--- src/rtl/async_rd_fwft_stage_pkg.sv ---
`default_nettype none
// ============================================================================
// Module      : async_rd_fwft_stage_pkg
// Description : Shared constants and pointer helper for the read-side
//               first-word-fall-through output stage.
// Revision    : 1.0 - initial release
// ============================================================================
package async_rd_fwft_stage_pkg;

  // Output buffer depth.
  localparam int unsigned c_BUF_DEPTH = 3;

  // Last valid pointer value; pointers wrap from here back to zero.
  localparam logic [1:0] c_PTR_LAST = 2'(c_BUF_DEPTH - 1);

  // Advance a circular buffer pointer, wrapping 2 -> 0.
  function automatic logic [1:0] ptr_inc(input logic [1:0] p);
    return (p == c_PTR_LAST) ? 2'd0 : p + 2'd1;
  endfunction

endpackage
`default_nettype wire

--- src/rtl/async_rd_fwft_stage_fwft_buf3.sv ---
`default_nettype none
// ============================================================================
// Module      : fwft_buf3
// Description : 3-entry circular store with write/read pointers and an
//               occupancy count. Read data is the entry at the read pointer.
// Revision    : 1.0 - initial release
// ============================================================================
module fwft_buf3
  import async_rd_fwft_stage_pkg::*;
#(
  parameter int DATA_WIDTH = 32
) (
  input  logic                  clk,
  input  logic                  rst,
  input  logic                  i_wr_en,
  input  logic [DATA_WIDTH-1:0] i_wr_data,
  input  logic                  i_rd_en,
  output logic [DATA_WIDTH-1:0] o_rd_data,
  output logic [1:0]            o_cnt
);

  logic [DATA_WIDTH-1:0] r_mem [0:c_BUF_DEPTH-1];
  logic [1:0]            r_wr_ptr;
  logic [1:0]            r_rd_ptr;
  logic [1:0]            r_cnt;
  logic [DATA_WIDTH-1:0] w_rd_data;

  // Storage array: entries are cleared on reset so the output reads zero.
  always_ff @(posedge clk or posedge rst) begin
    if (rst) begin
      for (int i = 0; i < int'(c_BUF_DEPTH); i++) begin
        r_mem[i] <= '0;
      end
    end else if (i_wr_en) begin
      r_mem[r_wr_ptr] <= i_wr_data;
    end
  end

  // Pointers and count; simultaneous write and read keeps the count.
  always_ff @(posedge clk or posedge rst) begin
    if (rst) begin
      r_wr_ptr <= 2'd0;
      r_rd_ptr <= 2'd0;
      r_cnt    <= 2'd0;
    end else begin
      if (i_wr_en) begin
        r_wr_ptr <= ptr_inc(r_wr_ptr);
      end
      if (i_rd_en) begin
        r_rd_ptr <= ptr_inc(r_rd_ptr);
      end
      r_cnt <= r_cnt + {1'b0, i_wr_en} - {1'b0, i_rd_en};
    end
  end

  // Head-of-queue select; pointer value 3 never occurs.
  always_comb begin
    w_rd_data = r_mem[0];
    case (r_rd_ptr)
      2'd1:    w_rd_data = r_mem[1];
      2'd2:    w_rd_data = r_mem[2];
      default: w_rd_data = r_mem[0];
    endcase
  end

  assign o_rd_data = w_rd_data;
  assign o_cnt     = r_cnt;

endmodule
`default_nettype wire

--- src/rtl/async_rd_fwft_stage.sv ---
`default_nettype none
// ============================================================================
// Module      : async_rd_fwft_stage
// Description : Read-side output stage of the async FIFO. Issues pops against
//               a credit that covers the buffered and in-flight words, captures
//               the RAM word one cycle after each pop and presents it as a
//               first-word-fall-through valid/ready stream.
// Revision    : 1.0 - initial release
// ============================================================================
module async_rd_fwft_stage
  import async_rd_fwft_stage_pkg::*;
#(
  parameter int DATA_WIDTH = 32
) (
  input  logic                  rd_clk,
  input  logic                  rd_rst,
  input  logic                  fifo_empty,
  output logic                  fifo_rd_en,
  input  logic [DATA_WIDTH-1:0] ram_rd_data,
  output logic                  m_valid,
  input  logic                  m_ready,
  output logic [DATA_WIDTH-1:0] m_data,
  output logic [1:0]            buf_cnt
);

  localparam logic [1:0] c_DEPTH = 2'(c_BUF_DEPTH);

  logic       r_inflight;
  logic [1:0] w_buf_cnt;
  logic [1:0] w_credit;
  logic       w_rd_en;
  logic       w_pop;
  logic       w_m_valid;
  logic       w_hs;

  // Credit counts free slots not already claimed by the word in flight;
  // built from registers only so m_ready never reaches fifo_rd_en.
  assign w_credit  = c_DEPTH - w_buf_cnt - {1'b0, r_inflight};
  assign w_rd_en   = (w_credit != 2'd0) & ~rd_rst;
  assign w_pop     = w_rd_en & ~fifo_empty;
  assign w_m_valid = (w_buf_cnt != 2'd0);
  assign w_hs      = w_m_valid & m_ready;

  // Marks that ram_rd_data carries a freshly popped word this cycle.
  always_ff @(posedge rd_clk or posedge rd_rst) begin
    if (rd_rst) begin
      r_inflight <= 1'b0;
    end else begin
      r_inflight <= w_pop;
    end
  end

  fwft_buf3 #(
    .DATA_WIDTH (DATA_WIDTH)
  ) u_buf (
    .clk       (rd_clk),
    .rst       (rd_rst),
    .i_wr_en   (r_inflight),
    .i_wr_data (ram_rd_data),
    .i_rd_en   (w_hs),
    .o_rd_data (m_data),
    .o_cnt     (w_buf_cnt)
  );

  assign fifo_rd_en = w_rd_en;
  assign m_valid    = w_m_valid;
  assign buf_cnt    = w_buf_cnt;

endmodule
`default_nettype wire
--- config.mk ---
export PLATFORM = asap7
export DESIGN_NAME = async_rd_fwft_stage
export DESIGN_NICKNAME = d
export VERILOG_FILES = /design/src/rtl/async_rd_fwft_stage_pkg.sv /design/src/rtl/async_rd_fwft_stage_fwft_buf3.sv /design/src/rtl/async_rd_fwft_stage.sv
export SDC_FILE = /design/constraint.sdc
export NUM_CORES = 1
export LEC_CHECK = 0
export BUFFER_PORTS_ARGS = -buffer_cell BUFx2_ASAP7_75t_R
export CAP_MARGIN = 40
export CORE_UTILIZATION = 60
export CORNER = BC
export CTS_CLUSTER_DIAMETER = 8
export CTS_CLUSTER_SIZE = 10
export DETAILED_ROUTE_END_ITERATION = 10
export GPL_TIMING_DRIVEN = 0
export PLACE_DENSITY_LB_ADDON = 0.15
export SYNTH_ARGS = -nofsm -noshare
export SYNTH_HDL_FRONTEND = slang
export SYNTH_SLANG_ARGS = --single-unit
export TNS_END_PERCENT = 1
--- constraint.sdc ---
# times in ps, capacitances in fF
create_clock -name rd_clk -period 388 [get_ports rd_clk]
set_input_delay 19.4 -clock rd_clk [delete_from_list [all_inputs] [get_ports rd_clk]]
set_output_delay 19.4 -clock rd_clk [all_outputs]
set_load 1 [all_outputs]
# Word-level counts from Yosys, hierarchy flattened

Cells that the tools add are included.

Input bits: 36
Flip-flop bits (word level): 103
Word-level logic and storage cells: 33
Output and inout port bits: 36

Eq/ne operators: 3
Magnitude comparators: 2
Reductions and logical operators: 3
$add $sub $neg: 6
Bitwise operators: 6
Multiplexer cells: 6

Operators by type and width:

| operator                                                                     | number |
|---|---|
| 96-bit bitwise mux                                                           | 1 |
| 32-bit demux with 2-bit select                                               | 1 |
| 32-bit case mux with 2 select lines                                          | 1 |
| 32-bit 2-to-1 mux                                                            | 1 |
| 2-bit by 1-bit adder with 2-bit output, second input constant                | 2 |
| 2-bit == test, second input constant                                         | 2 |
| 2-bit 2-to-1 mux                                                             | 2 |
| 2-bit nonzero test                                                           | 2 |
| 2-bit by 1-bit subtractor with 2-bit output                                  | 2 |
| 1-bit bitwise AND                                                            | 3 |
| 3-bit >= comparator, second input constant                                   | 1 |
| 3-bit by 1-bit less-than comparator with 1-bit output, second input constant | 1 |
| 2-bit NOT with 3-bit output                                                  | 1 |
| 2-bit by 1-bit adder with 2-bit output                                       | 1 |
| 2-bit by 1-bit == test with 1-bit output, second input constant              | 1 |
| 1-bit NOT                                                                    | 2 |
| 2-bit subtractor, first input constant                                       | 1 |
| 1-bit logical AND                                                            | 1 |

# Logic depth before layout (Yosys ltp)

Gate-level depths: netlist (run 1).

Word-level depth: 6
Depth in mapped cells: 5
Depth with buffers taken out: 3

# By module

From an unflattened synthesis (run 1), not the netlist that was laid out.

Cell total of the unflattened synthesis: 602
Area, all modules: 84.695 sq um

By module, submodules not included:

| module              | sequential area each (sq um) | cells an instance | area an instance (sq um) | times used |
|---|---|---|---|---|
| fwft_buf3           | 38.666                       | 593               | 83.543                   | 1 |
| async_rd_fwft_stage | 0.379                        | 9                 | 1.152                    | 1 |

# Least setup slack after synthesis (run 1)

OpenSTA, ideal clock, no wires.

Path kind: input -> register
Start: input rd_rst
End: register r_inflight
Buffers on the path: 0
Setup slack: 72.8 ps
Stages: 3
Data required time: 373.4 ps
Setup time: 14.6 ps
Arrival: 300.6 ps
Cells stage by stage: INVx1 > OA21x2 > AND2x2

Cells in the longest elaborated chain, start to end: 3

RTL lines:

| element              | line                      | text |
|---|---|---|
| from (decl)          | async_rd_fwft_stage.sv:16 | `input logic rd_rst,` |
| 1-bit NOT            | async_rd_fwft_stage.sv:39 | `assign w_rd_en = (w_credit != 2'd0) & ~rd_rst;` |
| 1-bit bitwise AND    | async_rd_fwft_stage.sv:39 |  |
| via fifo_rd_en       | async_rd_fwft_stage.sv:18 | `output logic fifo_rd_en,` |
| 1-bit bitwise AND    | async_rd_fwft_stage.sv:40 | `assign w_pop = w_rd_en & ~fifo_empty;` |
| via w_pop            | async_rd_fwft_stage.sv:32 | `logic w_pop;` |
| to (signal assigned) | async_rd_fwft_stage.sv:49 | `r_inflight <= w_pop;` |
| to (decl)            | async_rd_fwft_stage.sv:28 | `logic r_inflight;` |

The timed path passes the listed nets, and every way through them passes these cells.
A chain may end at the register's enable or synchronous reset.

# Worst setup path in the final report (run 1)

Start: register u_buf.r_rd_ptr[0]
End: output m_data[29]

Cells in the longest elaborated chain, start to end: 2
Elaborated cells between the ends (all ways): 3
Classes of those cells: 2 x eq/ne; 1 x mux

RTL lines:

| element                                                                   | line                                | text |
|---|---|---|
| from (decl)                                                               | async_rd_fwft_stage_fwft_buf3.sv:24 | `logic [1:0] r_rd_ptr;` |
| from (signal assigned)                                                    | async_rd_fwft_stage_fwft_buf3.sv:50 | `r_rd_ptr <= ptr_inc(r_rd_ptr);` |
| 2-bit == test or 2-bit by 1-bit == test with 1-bit output (tied branches) | async_rd_fwft_stage_fwft_buf3.sv:59 | `case (r_rd_ptr)` |
| 32-bit case mux with 2 select lines *                                     | async_rd_fwft_stage_fwft_buf3.sv:59 |  |
| to (decl)                                                                 | async_rd_fwft_stage.sv:22           | `output logic [DATA_WIDTH-1:0] m_data,` |

Every way passes the cells marked *; elsewhere a longest branch is shown, timed or not.

==> metrics.txt, run 1 <==
outcome finished, final reports clean; final-layout fill cell count 785; kind of path behind the tightest hold check input pin to flip-flop; kind of start point of the critical path flip-flop; later-pin clock latency in the skew report about 50 ps; share of layout cells above drive strength 1 34.24%; cell taking the most area after synthesis DFFASRHQNx1_ASAP7_75t_R; FF+latch count, synth slightly above 100; Initial Utilization 61.93%; CTS Hold Bufs 16; detailed-routing iteration count for the pre-antenna-repair pass 4; DRT antenna net count 0; final slew viol count 0; number of buffer cells added on primary ports between 70 and 80; Top-Level Pins 72; clock root buffer master BUFx4_ASAP7_75t_R; clock tree from TritonCTS built; endpoints failing setup 0; diode count 0; Post CTS Setup Buffer Count 0; worst supply voltage drop on vdd around 5.2 mV; number of vias per cell between 7 and 8; height of the die 14.21 um; total clock sinks approximately 100; detailed-routed wire length on M4 between 200 and 300 um; Final period util 59.03%; count of vias placed by the detailed router 7,013; post-route M2 wirelength 702 um; number of buffers inserted during clock tree synthesis 9; non-filler cells in the finished layout between 900 and 1k; most frequent cells in the layout INVx1_ASAP7_75t_R, BUFx2_ASAP7_75t_R, DFFASRHQNx1_ASAP7_75t_R, TIEHIx1_ASAP7_75t_R; horizontal die dimension approximately 14 um; Worst-Margin Slew slightly below 90 ps; share of the synthesized area in the top cell type between 40% and 50%; top fanout value on the critical path 10; worst min-delay path startpoint ram_rd_data[10]; post-synthesis instance area ~90 um2; max frequency ~4.4 GHz; area of the core 144.3 um2; via count of the first global-routing pass between 6k and 7k; Total Power about 2.4 mW; Critical Setup Path Class flip-flop to primary output; power per cell area roughly 23,000 mW/mm2; most common cell after layout, fill and taps aside INVx1_ASAP7_75t_R; warning count from the yosys run 1; main area contributors after synthesis DFFASRHQNx1_ASAP7_75t_R, OA21x2_ASAP7_75t_R, OR4x1_ASAP7_75t_R; synthesis-to-layout area growth 17.65%; timing startpoint of the critical path u_buf.r_rd_ptr[0]$_DFFE_PP0P_; number of max-cap violations 0; M3 layer wire length in the routed design between 1000 and 1500 um; endpoint type of the worst setup path primary output; number of core rows 44; clk slew on worst S/H paths roughly 22 ps; global-route total usage across every layer roughly an eighth; global-route wire length before repair 3232 um; Detailed Place HPWL ~1500 um; post_cts resized 0; post-synthesis cell count slightly below 700; Avg WL per Cell roughly 2.1 um; per-instance average area after synthesis ~0.13 um2; setup repair after global routing missed its margin false; # placed instances 938; share of synthesized area occupied by flip-flops and latches roughly 44%; leakage dissipation ~52 nW; Final Hold Violating Endpoints 0; drt drc 0; Die ar. around 200 um2; endpoint arrival time on the critical path approximately 210 ps; iteration-0 DRC count of the detailed router around 220; total overflow reported by the global router 0; drt total wl ~2000 um; Setup Total Neg Slack 0 ps; routability cong. between 0.5 and 0.6; fin nets 913; r2r startpoint r_inflight$_DFF_PP0_; WP data required about 370 ps; Worst slew margin between 70% and 80%; pin count of the biggest net entering global routing 45; buffer depth of the longest clock path 2; crit path time final about 230 ps; number of levels in the clock H-tree 3; setup clock skew after layout roughly 4.3 ps; distinct cell type count after synthesis 25
final timing paths:
check / to / slack (ps) / cells past startpoint
worst max register to register: u_buf.r_mem[45]$_DFFE_PP0P_ / 226 / 5
max in group asynchronous: u_buf.r_mem[60]$_DFFE_PP0P_ / 311 / 5
min in group asynchronous: r_inflight$_DFF_PP0_ / 7 / 4
worst min-delay path: u_buf.r_mem[74]$_DFFE_PP0P_ / 2 / 4
worst max-delay path: m_data[29] / 159 / 6
worst min register to register: u_buf.r_mem[82]$_DFFE_PP0P_ / 40 / 1
stage by stage:
step,cell area (um2),utilization [%],worst slack [ps],hold WS (ps)
finish,105.2,72.86,159.0,1.608
CTS,105.2,72.86,160.0,0.4753
global placement,101.6,70.38,0.4223,37.76
global route,105.2,72.86,152.0,0.2017
detailed placement,102.3,70.84,217.2,37.36
floorplan,93.85,-,72.81,25.51
metal layers:
metal,vias up,share of wire (%),track usage [%]
M1,2563,-,-
M2,3812,34,30.76
M3,573,50,25.76
M4,65,13,2.646
M5,0,3.1,3.618
M6,0,0,0
M7,-,0,0
registers in the layout, indices dropped and copies added, names as in the netlist:
signal,count
u_buf.r_wr_ptr,2
u_buf.o_cnt,2
u_buf.r_rd_ptr,2
r_inflight,1
u_buf.r_mem,96
logic make-up (layout without fill, tap and decap cells):
| logic type | count (synthesis) | count (layout) | synth area share, % |
|---|---|---|---|
| buffers and inverters | 199 | 304 | 14.09 |
| flip-flops | 103 | 103 | 43.68 |
| AO/OA/AOI/OAI | 198 | 198 | 23.03 |
| AND/OR/NAND/NOR | 171 | 171 | 18.61 |
| other | 1 | 103 | 0.04893 |
| XOR/XNOR | 3 | 3 | 0.5382 |
critical path, cell delays in order (launching register included):
cell                     delay, ps
DFFASRHQNx1_ASAP7_75t_R         48
BUFx6f_ASAP7_75t_R              21
BUFx12f_ASAP7_75t_R             17
NAND2x1_ASAP7_75t_R              7
OA211x2_ASAP7_75t_R             26
AO21x2_ASAP7_75t_R              18
BUFx2_ASAP7_75t_R               14
cells in the mapped netlist:
cell and n:
OA21x2_ASAP7_75t_R 65, NAND2x1_ASAP7_75t_R 33, OA211x2_ASAP7_75t_R 33, TIEHIx1_ASAP7_75t_R 1, BUFx2_ASAP7_75t_R 31, BUFx3_ASAP7_75t_R 15, AO21x2_ASAP7_75t_R 25, OAI21x1_ASAP7_75t_R 2
BUFx4f_ASAP7_75t_R 3, BUFx12f_ASAP7_75t_R 6, XNOR2x2_ASAP7_75t_R 2, INVx3_ASAP7_75t_R 2, AND3x4_ASAP7_75t_R 2, DFFASRHQNx1_ASAP7_75t_R 103, XOR2x2_ASAP7_75t_R 1, INVx2_ASAP7_75t_R 2
BUFx6f_ASAP7_75t_R 7, AND4x1_ASAP7_75t_R 34, OR4x1_ASAP7_75t_R 65, INVx1_ASAP7_75t_R 133, AO21x1_ASAP7_75t_R 41, NOR2x1_ASAP7_75t_R 32, AND2x2_ASAP7_75t_R 2, AOI21x1_ASAP7_75t_R 32
OR3x1_ASAP7_75t_R 3
report_power, final:
group          switching (mW)  internal (mW)  total, mW
combinational           0.619          0.690       1.31
clock                   0.133          0.103      0.236
sequential              0.156          0.706      0.863
area by class of cell:
cell class	instances	area (um2)	share of cell area [%]
clock buffer	14	1.604	1.525
multi-input combinational	372	37.70	35.85
timing repair buffer	89	6.984	6.641
inverter	137	6.094	5.795
sequential	103	39.05	37.13
tie	103	4.505	4.284
tap	88	2.566	2.440
buffer	62	6.517	6.197
clock inverter	2	0.1458	0.1386
Power figures use the tool's default switching activity.
==> run 2: changes to the inputs <==
--- a/config.mk
+++ b/config.mk
@@ -7,7 +7,7 @@
 export LEC_CHECK = 0
 export BUFFER_PORTS_ARGS = -buffer_cell BUFx2_ASAP7_75t_R
 export CAP_MARGIN = 40
-export CORE_UTILIZATION = 60
+export CORE_UTILIZATION = 54
 export CORNER = BC
 export CTS_CLUSTER_DIAMETER = 8
 export CTS_CLUSTER_SIZE = 10
==> constraint.sdc (replaced) <==
# times in ps, capacitances in fF
create_clock -name rd_clk -period 210 [get_ports rd_clk]
set_input_delay 10.5 -clock rd_clk [delete_from_list [all_inputs] [get_ports rd_clk]]
set_output_delay 10.5 -clock rd_clk [all_outputs]
set_load 1 [all_outputs]
==> run 2 against run 1 <==
Effect of this change:
- cell area rose by 3.8%
- final cell count is 4.0% higher
- clock skew fell by 1.2 ps
- critical path depth unchanged
- worst hold slack worse by 0.11 ps
- the flow now finishes with violations (negative setup slack)
- die area increased by 9.5%
- largest cell class unchanged
- wire length is 6.2% higher
- first-iteration DRC count fell by 39%
- register-to-register slack got worse by 180 ps
- total power grew 94%
- sequential share of layout area down 1.3 points
- combinational power is 98% higher
- critical path type unchanged
==> metrics.txt, run 2 (same netlist as run 1, synthesis figures left out) <==
Total Power 4.672 mW (+94%); count of vias placed by the detailed router 7,227 (+3.1%); maximum cell stage delay along the critical path 48 ps (about the same); number of buffers inserted during clock tree synthesis 9 (unchanged); most common cell after layout, fill and taps aside INVx1_ASAP7_75t_R; Detailed Place HPWL 1524 um (+4.6%); routability cong. 0.5622 (+2.7%); kind of path behind the tightest hold check input pin to asynchronous set/reset pin; Die ar. 221.0 um2 (+9.5%); iteration-0 DRC count of the detailed router 134 (-39%); register share of total power 34.2% (-1.6 points); height of the die 14.87 um (+4.7%); fraction of power consumed by the clock network 10.3% (+0.5 points); endpoint type of the worst setup path primary output; Worst slew margin 55.07% (-17 points); buffer depth of the longest clock path 2 (unchanged); final-layout fill cell count 866 (+10%); standard cell with the maximum stage delay on the critical path DFFASRHQNx1_ASAP7_75t_R; crit path time final approximately 220 ps; global-route wire length before repair 3388 um (+4.8%); fin nets 946 (+3.6%); number of core rows 47 (+6.8%); total overflow reported by the global router 0 (unchanged); combinational cell fraction of total power 55.6% (+1.2 points); number of buffer cells added on primary ports 71 (unchanged); kind of start point of the critical path flip-flop; Avg WL per Cell 2.164 um (+2.1%); number of levels in the clock H-tree 3 (unchanged); WP data required 200 ps (-169 ps); horizontal die dimension 14.87 um (+4.7%); share of layout cells above drive strength 1 36.61% (+2.4 points); setup repair after global routing missed its margin true; via count of the first global-routing pass 6,657 (+3.9%); leakage dissipation 55.41 nW (+6.4%); clock tree from TritonCTS built; top fanout value on the critical path 10 (unchanged); synthesis-to-layout area growth 22.08%; worst supply voltage drop on vdd 10.25 mV (+97%); area of placed instances 102.4 um2 (+0.17%); Initial Utilization 55.04% (-6.9 points); crit path setup slack, layout -7.031 ps (-166.0 ps); area of all placed cells without fillers 109.1 um2 (+3.8%); power per cell area 42,810 mW/mm2 (+87%); drt total wl 2183 um (+6.2%); diode count 0 (unchanged); net switching fraction of the power 36.96% (-0.77 points); logic depth of the worst register-to-register path 5 (unchanged); number of vias per cell 7.163 (-0.93%); cell with the most instances on the worst path BUFx6f_ASAP7_75t_R; drt drc 0 (unchanged); CP Cell Sequence BUFx3 -> BUFx6f -> BUFx6f -> OA211x2 -> AO21x2 -> BUFx2; max frequency between 4 and 5 GHz; worst slack at placement 37.77 ps (-179.4 ps); switching component of the power 1.727 mW (+90%); total clock sinks 103 (unchanged); detailed-routing iteration count for the pre-antenna-repair pass 4 (unchanged); area of the core 162.4 um2 (+13%); global-route total usage across every layer 11.91% (-0.92 points); Worst-Margin Slew 143.8 ps (+55.95 ps); Critical Setup Path Class flip-flop to primary output; clk slew on worst S/H paths 22 ps (about the same); outcome finished with violations; pin count of the biggest net entering global routing 43 (-4.4%); DRT antenna net count 0 (unchanged); endpoint arrival time on the critical path 207 ps (-3 ps); setup clock skew after layout 3.137 ps (-1.165 ps); endpoints failing setup 32 (+32); utilization of the core after routing 67.20% (-5.7 points); clock root buffer master BUFx4_ASAP7_75t_R; Largest register FFs 96 (unchanged); violations in the final reports negative setup slack; later-pin clock latency in the skew report 50 ps (about the same); Final period util 103.3%; final slew viol count 0 (unchanged); Final Hold Violating Endpoints 0 (unchanged); Top-Level Pins 72 (unchanged); internal power consumption 2.945 mW (+96%); number of max-cap violations 0 (unchanged); most frequent cells in the layout INVx1_ASAP7_75t_R, BUFx2_ASAP7_75t_R, DFFASRHQNx1_ASAP7_75t_R, TIEHIx1_ASAP7_75t_R; register with the most flip-flops u_buf.r_mem
## run 2: cell types whose count changed in the layout (fill, tap and decap cells not counted)
cell	before	now
BUFx3_ASAP7_75t_R	15	34
BUFx6f_ASAP7_75t_R	7	15
BUFx4f_ASAP7_75t_R	3	9
BUFx12_ASAP7_75t_R	2	3
BUFx2_ASAP7_75t_R	121	120
BUFx8_ASAP7_75t_R	0	1
INVx3_ASAP7_75t_R	4	3
## run 2: worst paths after layout
check	startpoint	end	slack (ps)
worst max-delay path	u_buf.r_rd_ptr[0]$_DFFE_PP0P_	m_data[20]	-7
min in group rd_clk	ram_rd_data[28]	u_buf.r_mem[92]$_DFFE_PP0P_	3
worst min register to register	u_buf.r_mem[67]$_DFFE_PP0P_	u_buf.r_mem[67]$_DFFE_PP0P_	39
max in group asynchronous	rd_rst	r_inflight$_DFF_PP0_	123
worst max register to register	u_buf.r_wr_ptr[1]$_DFFE_PP0P_	u_buf.r_mem[81]$_DFFE_PP0P_	49
worst min-delay path	rd_rst	u_buf.r_mem[43]$_DFFE_PP0P_	1
## run 2: cell type report
type	count	area [um2]	share of cell area, %
Sequential cell	103	39.05	35.78
Tie cell	103	4.505	4.128
Clock inverter	1	0.07290	0.06680
Multi-Input combinational cell	372	37.70	34.55
Timing Repair Buffer	122	9.929	9.098
Buffer	62	7.100	6.506
Clock buffer	15	1.939	1.777
Tap cell	94	2.741	2.512
Inverter	137	6.094	5.585
## run 2: routing by layer
metal  share of wire (%)  up-vias  global-route usage [%]  wire length, um
M1                     -     2629                       -                -
M2                    34     3922                   26.88              742
M3                    51      614                   25.29             1116
M4                    12       62                   3.032              268
M5                   2.5        0                   2.568               55
M6                     0        0                       0                0
M7                     0        -                       0                0
## run 2: through the flow
| step | setup TNS (ps) | std cells | hold WS, ps |
|---|---|---|---|
| 2_1_floorplan | 0 | 777 | 16.61 |
| 3_3_place_gp | -45.58 | 942 | 28.48 |
| 3_5_place_dp | 0 | 944 | 28.67 |
| 4_1_cts | -114.7 | 1001 | 0.1235 |
| 5_1_grt | -392.7 | 1009 | 0.05468 |
| 6_report | -169.2 | 1009 | 1.496 |
## run 2: power by group through the flow
| stage | clock network [mW] | logic (mW) | registers, mW |
|---|---|---|---|
| detailed placement | 0 | 2.41 | 1.62 |
| floorplan | 0 | 1.91 | 1.59 |
| finish | 0.480 | 2.60 | 1.60 |
| CTS | 0.479 | 2.52 | 1.59 |
| global placement | 0 | 2.38 | 1.62 |
| global route | 0.498 | 2.70 | 1.62 |
## run 2: worst max-delay path, delay by kind of cell, from the launching register on
kind / cells / cell delay [ps]
DFF: 1 / 48
buffers and inverters: 4 / 64
AOI/OAI and AO/OA: 2 / 41
## run 2: what timing repair did
| action | 4_1_cts | 5_1_grt |
|---|---|---|
| gates cloned | 0 | 4 |
| endpoints found under the hold margin | 138 | 3 |
| hold buffers | 40 | 3 |
| endpoints found under the setup margin | 31 | 32 |
| setup buffers | 1 | 1 |
| gates resized for setup | 31 | 20 |
==> run 3: changes to the inputs <==
--- a/config.mk
+++ b/config.mk
@@ -13,8 +13,10 @@
 export CTS_CLUSTER_SIZE = 10
 export DETAILED_ROUTE_END_ITERATION = 10
 export GPL_TIMING_DRIVEN = 0
-export PLACE_DENSITY_LB_ADDON = 0.15
+export PLACE_DENSITY = 0.79
 export SYNTH_ARGS = -nofsm -noshare
 export SYNTH_HDL_FRONTEND = slang
+export SYNTH_HIERARCHICAL = 1
+export SYNTH_MINIMUM_KEEP_SIZE = 0
 export SYNTH_SLANG_ARGS = --single-unit
 export TNS_END_PERCENT = 1
==> run 3 against run 2 <==
Effect of this change:
- the flow still finishes with violations (negative setup slack)
- area after synthesis fell by 5.3%
- wire length fell by 6.9%
- fmax barely moved
- clock-buffer cell count fell by 1
- die area fell by 4.6%
- register-to-register slack got worse by 42 ps
- sequential share of layout area fell by 0.057 points
- non-clock buffer count rose by 75
- critical endpoint is now m_data[2]
==> metrics.txt, run 3 <==
cell with the most instances on the worst path BUFx6f_ASAP7_75t_R; post-synthesis instance area 84.70 um2 (-5.3%); r2r startpoint r_inflight$_DFF_PP0_; fin nets 959 (+1.4%); distinct cell type count after synthesis 29 (+16%); total clock sinks 103 (unchanged); final slew viol count 0 (unchanged); Setup Total Neg Slack -118.9 ps (+50.33 ps); post-synthesis cell count 602 (-11%); setup clock skew after layout 3.792 ps (+0.6556 ps); number of buffers inserted during clock tree synthesis 9 (unchanged); worst supply voltage drop on vdd 9.522 mV (-7.1%); final-layout fill cell count 773 (-11%); violations in the final reports negative setup slack; Final Hold Violating Endpoints 0 (unchanged); number of max-cap violations 0 (unchanged); register-to-register path setup slack 7 ps (-42 ps); kind of start point of the critical path flip-flop; clock root buffer master BUFx4_ASAP7_75t_R; CP endpoint m_data[2]; FFs w/ async S/R, synth 100.0% (unchanged); leakage dissipation 55.16 nW (-0.45%); share of synthesized area occupied by flip-flops and latches 46.10% (+2.4 points); FF+latch count, synth 103 (unchanged); combinational cell fraction of total power 57.2% (+1.6 points); Worst-Margin Slew 102.6 ps (-41.22 ps); most frequent cells in the layout BUFx2_ASAP7_75t_R, DFFASRHQNx1_ASAP7_75t_R, TIEHIx1_ASAP7_75t_R; Critical Setup Path Class flip-flop to primary output; max frequency 4.605 GHz (about the same); Main synth FF type DFFASRHQNx1_ASAP7_75t_R; clock tree from TritonCTS built; Final period util 103.4% (about the same); worst hold margin 4.520 ps (+3.024 ps); diode count 0 (unchanged); outcome finished with violations; number of vias per cell 6.889 (-3.8%); iteration-0 DRC count of the detailed router 147 (+9.7%); warning count from the yosys run 33 (+32); global-route total usage across every layer 11.99% (+0.089 points); net switching fraction of the power 38.26% (+1.3 points); clk slew on worst S/H paths 21 ps (about the same); per-instance average area after synthesis 0.1407 um2 (+6.2%); synthesis-to-layout area growth 29.06%; timing startpoint of the critical path u_buf/r_rd_ptr[0]$_DFFE_PP0P_; endpoint arrival time on the critical path 207 ps (about the same); top fanout value on the critical path 10 (unchanged); most common cell after layout, fill and taps aside BUFx2_ASAP7_75t_R; logic depth of the worst register-to-register path 8 (+3); Top-Level Pins 72 (unchanged); switching component of the power 1.772 mW (+2.6%); drt total wl 2032 um (-6.9%); Detailed Place HPWL 1343 um (-12%); maximum cell stage delay along the critical path 50 ps (+2 ps); standard cell with the maximum stage delay on the critical path DFFASRHQNx1_ASAP7_75t_R; via count of the first global-routing pass 6,595 (-0.93%); area of the core 154.9 um2 (-4.6%); later-pin clock latency in the skew report 50 ps (about the same); horizontal die dimension 14.52 um (-2.3%); Initial Utilization 54.67% (-0.37 points); share of the synthesized area in the top cell type 46.10% (+2.4 points); count of vias placed by the detailed router 7,013 (-3.0%); kind of path behind the tightest hold check input pin to flip-flop; pin count of the biggest net entering global routing 44 (+2.3%); Total Power 4.631 mW (-0.87%); crit path setup slack, layout -7.173 ps (-0.1418 ps); endpoints failing setup 32 (unchanged); utilization of the core after routing 70.55% (+3.4 points); global-route wire length before repair 3232 um (-4.6%); number of core rows 46 (-2.1%); endpoint type of the worst setup path primary output; number of levels in the clock H-tree 3 (unchanged); power per cell area 42,370 mW/mm2 (-1.0%); setup repair after global routing missed its margin true; total overflow reported by the global router 0 (unchanged); main area contributors after synthesis DFFASRHQNx1_ASAP7_75t_R, AOI21x1_ASAP7_75t_R, OA21x2_ASAP7_75t_R; buffer depth of the longest clock path 2 (unchanged); top cell types by occurrence after synthesis DFFASRHQNx1_ASAP7_75t_R, INVx1_ASAP7_75t_R, OA21x2_ASAP7_75t_R; Die ar. 210.9 um2 (-4.6%); Avg WL per Cell 1.996 um (-7.7%); detailed-routing iteration count for the pre-antenna-repair pass 4 (unchanged); routability cong. 0.5450 (-3.1%); height of the die 14.52 um (-2.3%); WP data required 200 ps (about the same); drt drc 0 (unchanged); fraction of power consumed by the clock network 9.1% (-1.2 points); Largest register FFs 96 (unchanged); Worst slew margin 67.95% (+13 points); CP Cell Sequence BUFx6f -> BUFx6f -> NAND2x1 -> OA211x2 -> AO21x1 -> BUFx2; crit path time final 217.2 ps (+0.1418 ps); FF-to-FF End u_buf/r_mem[86]$_DFFE_PP0P_; register share of total power 33.8% (-0.4 points); most used standard cell by instance count after synthesis DFFASRHQNx1_ASAP7_75t_R; number of buffer cells added on primary ports 71 (unchanged); register with the most flip-flops u_buf/r_mem; cell taking the most area after synthesis DFFASRHQNx1_ASAP7_75t_R; share of layout cells above drive strength 1 40.71% (+4.1 points); internal power consumption 2.859 mW (-2.9%); DRT antenna net count 0 (unchanged)
-- run 3: kinds of logic after synthesis --
logic type / count (synthesis) / synth area share, %
xor gates and xnor gates: 4 / 0.7747
other: 2 / 0.1033
buffers and inverters: 128 / 9.657
and+or+nand+nor: 142 / 15.58
AOI/OAI and AO/OA: 223 / 27.78
DFF: 103 / 46.10
-- run 3: through the flow --
step           std cells  instance area [um2]  setup slack [ps]
2_1_floorplan        703                89.11             12.05
3_3_place_gp         866                96.97            -59.27
3_5_place_dp         868                97.63             16.36
4_1_cts             1016                109.2            -5.210
5_1_grt             1018                109.3            -13.94
6_report            1018                109.3            -7.173
-- run 3: metal layers --
metal | routed length [um] | vias to the layer above | track usage, %
M1 | - | 2549 | -
M2 | 644 | 3911 | 26.05
M3 | 1097 | 491 | 26.61
M4 | 238 | 62 | 2.798
M5 | 52 | 0 | 2.604
M6 | 0 | 0 | 0
M7 | 0 | - | 0
-- run 3: how the worst min path moves through the flow --
stage / end / slack [ps] / cells past startpoint / from
final: u_buf/r_mem[38]$_DFFE_PP0P_ / 5 / 4 / ram_rd_data[6]
after global routing: u_buf/r_rd_ptr[1]$_DFFE_PP0P_ / 2 / 4 / m_ready
after CTS: u_buf/r_mem[69]$_DFFE_PP0P_ / 0.2 / 4 / ram_rd_data[5]
after detailed placement: r_inflight$_DFF_PP0_ / 15 / 2 / rd_rst
after global placement: r_inflight$_DFF_PP0_ / 12 / 2 / rd_rst
after floorplan: r_inflight$_DFF_PP0_ / -4 / 1 / rd_rst
-- run 3: final cells by class --
type	count	area [um2]	share of cell area (%)
flip-flops and latches	103	39.05	35.72
multi-input cells	369	37.38	34.20
repair buffers	209	15.75	14.41
plain buffers	50	4.913	4.495
tie cells	103	4.505	4.122
inverters	78	3.426	3.135
well taps	92	2.683	2.454
clock buffers	14	1.604	1.467
-- run 3: worst max-delay path: cells and delay by family, from the launching register on --
kind | cells | cell delay, ps
buf+inv | 3 | 51
flops | 1 | 50
compound gates | 2 | 41
simple gates | 1 | 8
-- run 3: repair_timing --
| action | in CTS | in global routing |
|---|---|---|
| endpoints found under the hold margin | 126 | 2 |
| setup buffers | 1 | 0 |
| resized for setup | 7 | 0 |
| setup endpoints to repair | 32 | 32 |
| hold buffers | 133 | 2 |
-- run 3: power groups by stage --
stage | combinational [mW] | clock [mW] | sequential, mW
after floorplan | 1.92 | 0 | 1.57
after global placement | 2.42 | 0 | 1.59
after detailed placement | 2.45 | 0 | 1.59
after CTS | 2.63 | 0.418 | 1.56
after global routing | 2.76 | 0.439 | 1.58
final | 2.65 | 0.420 | 1.56
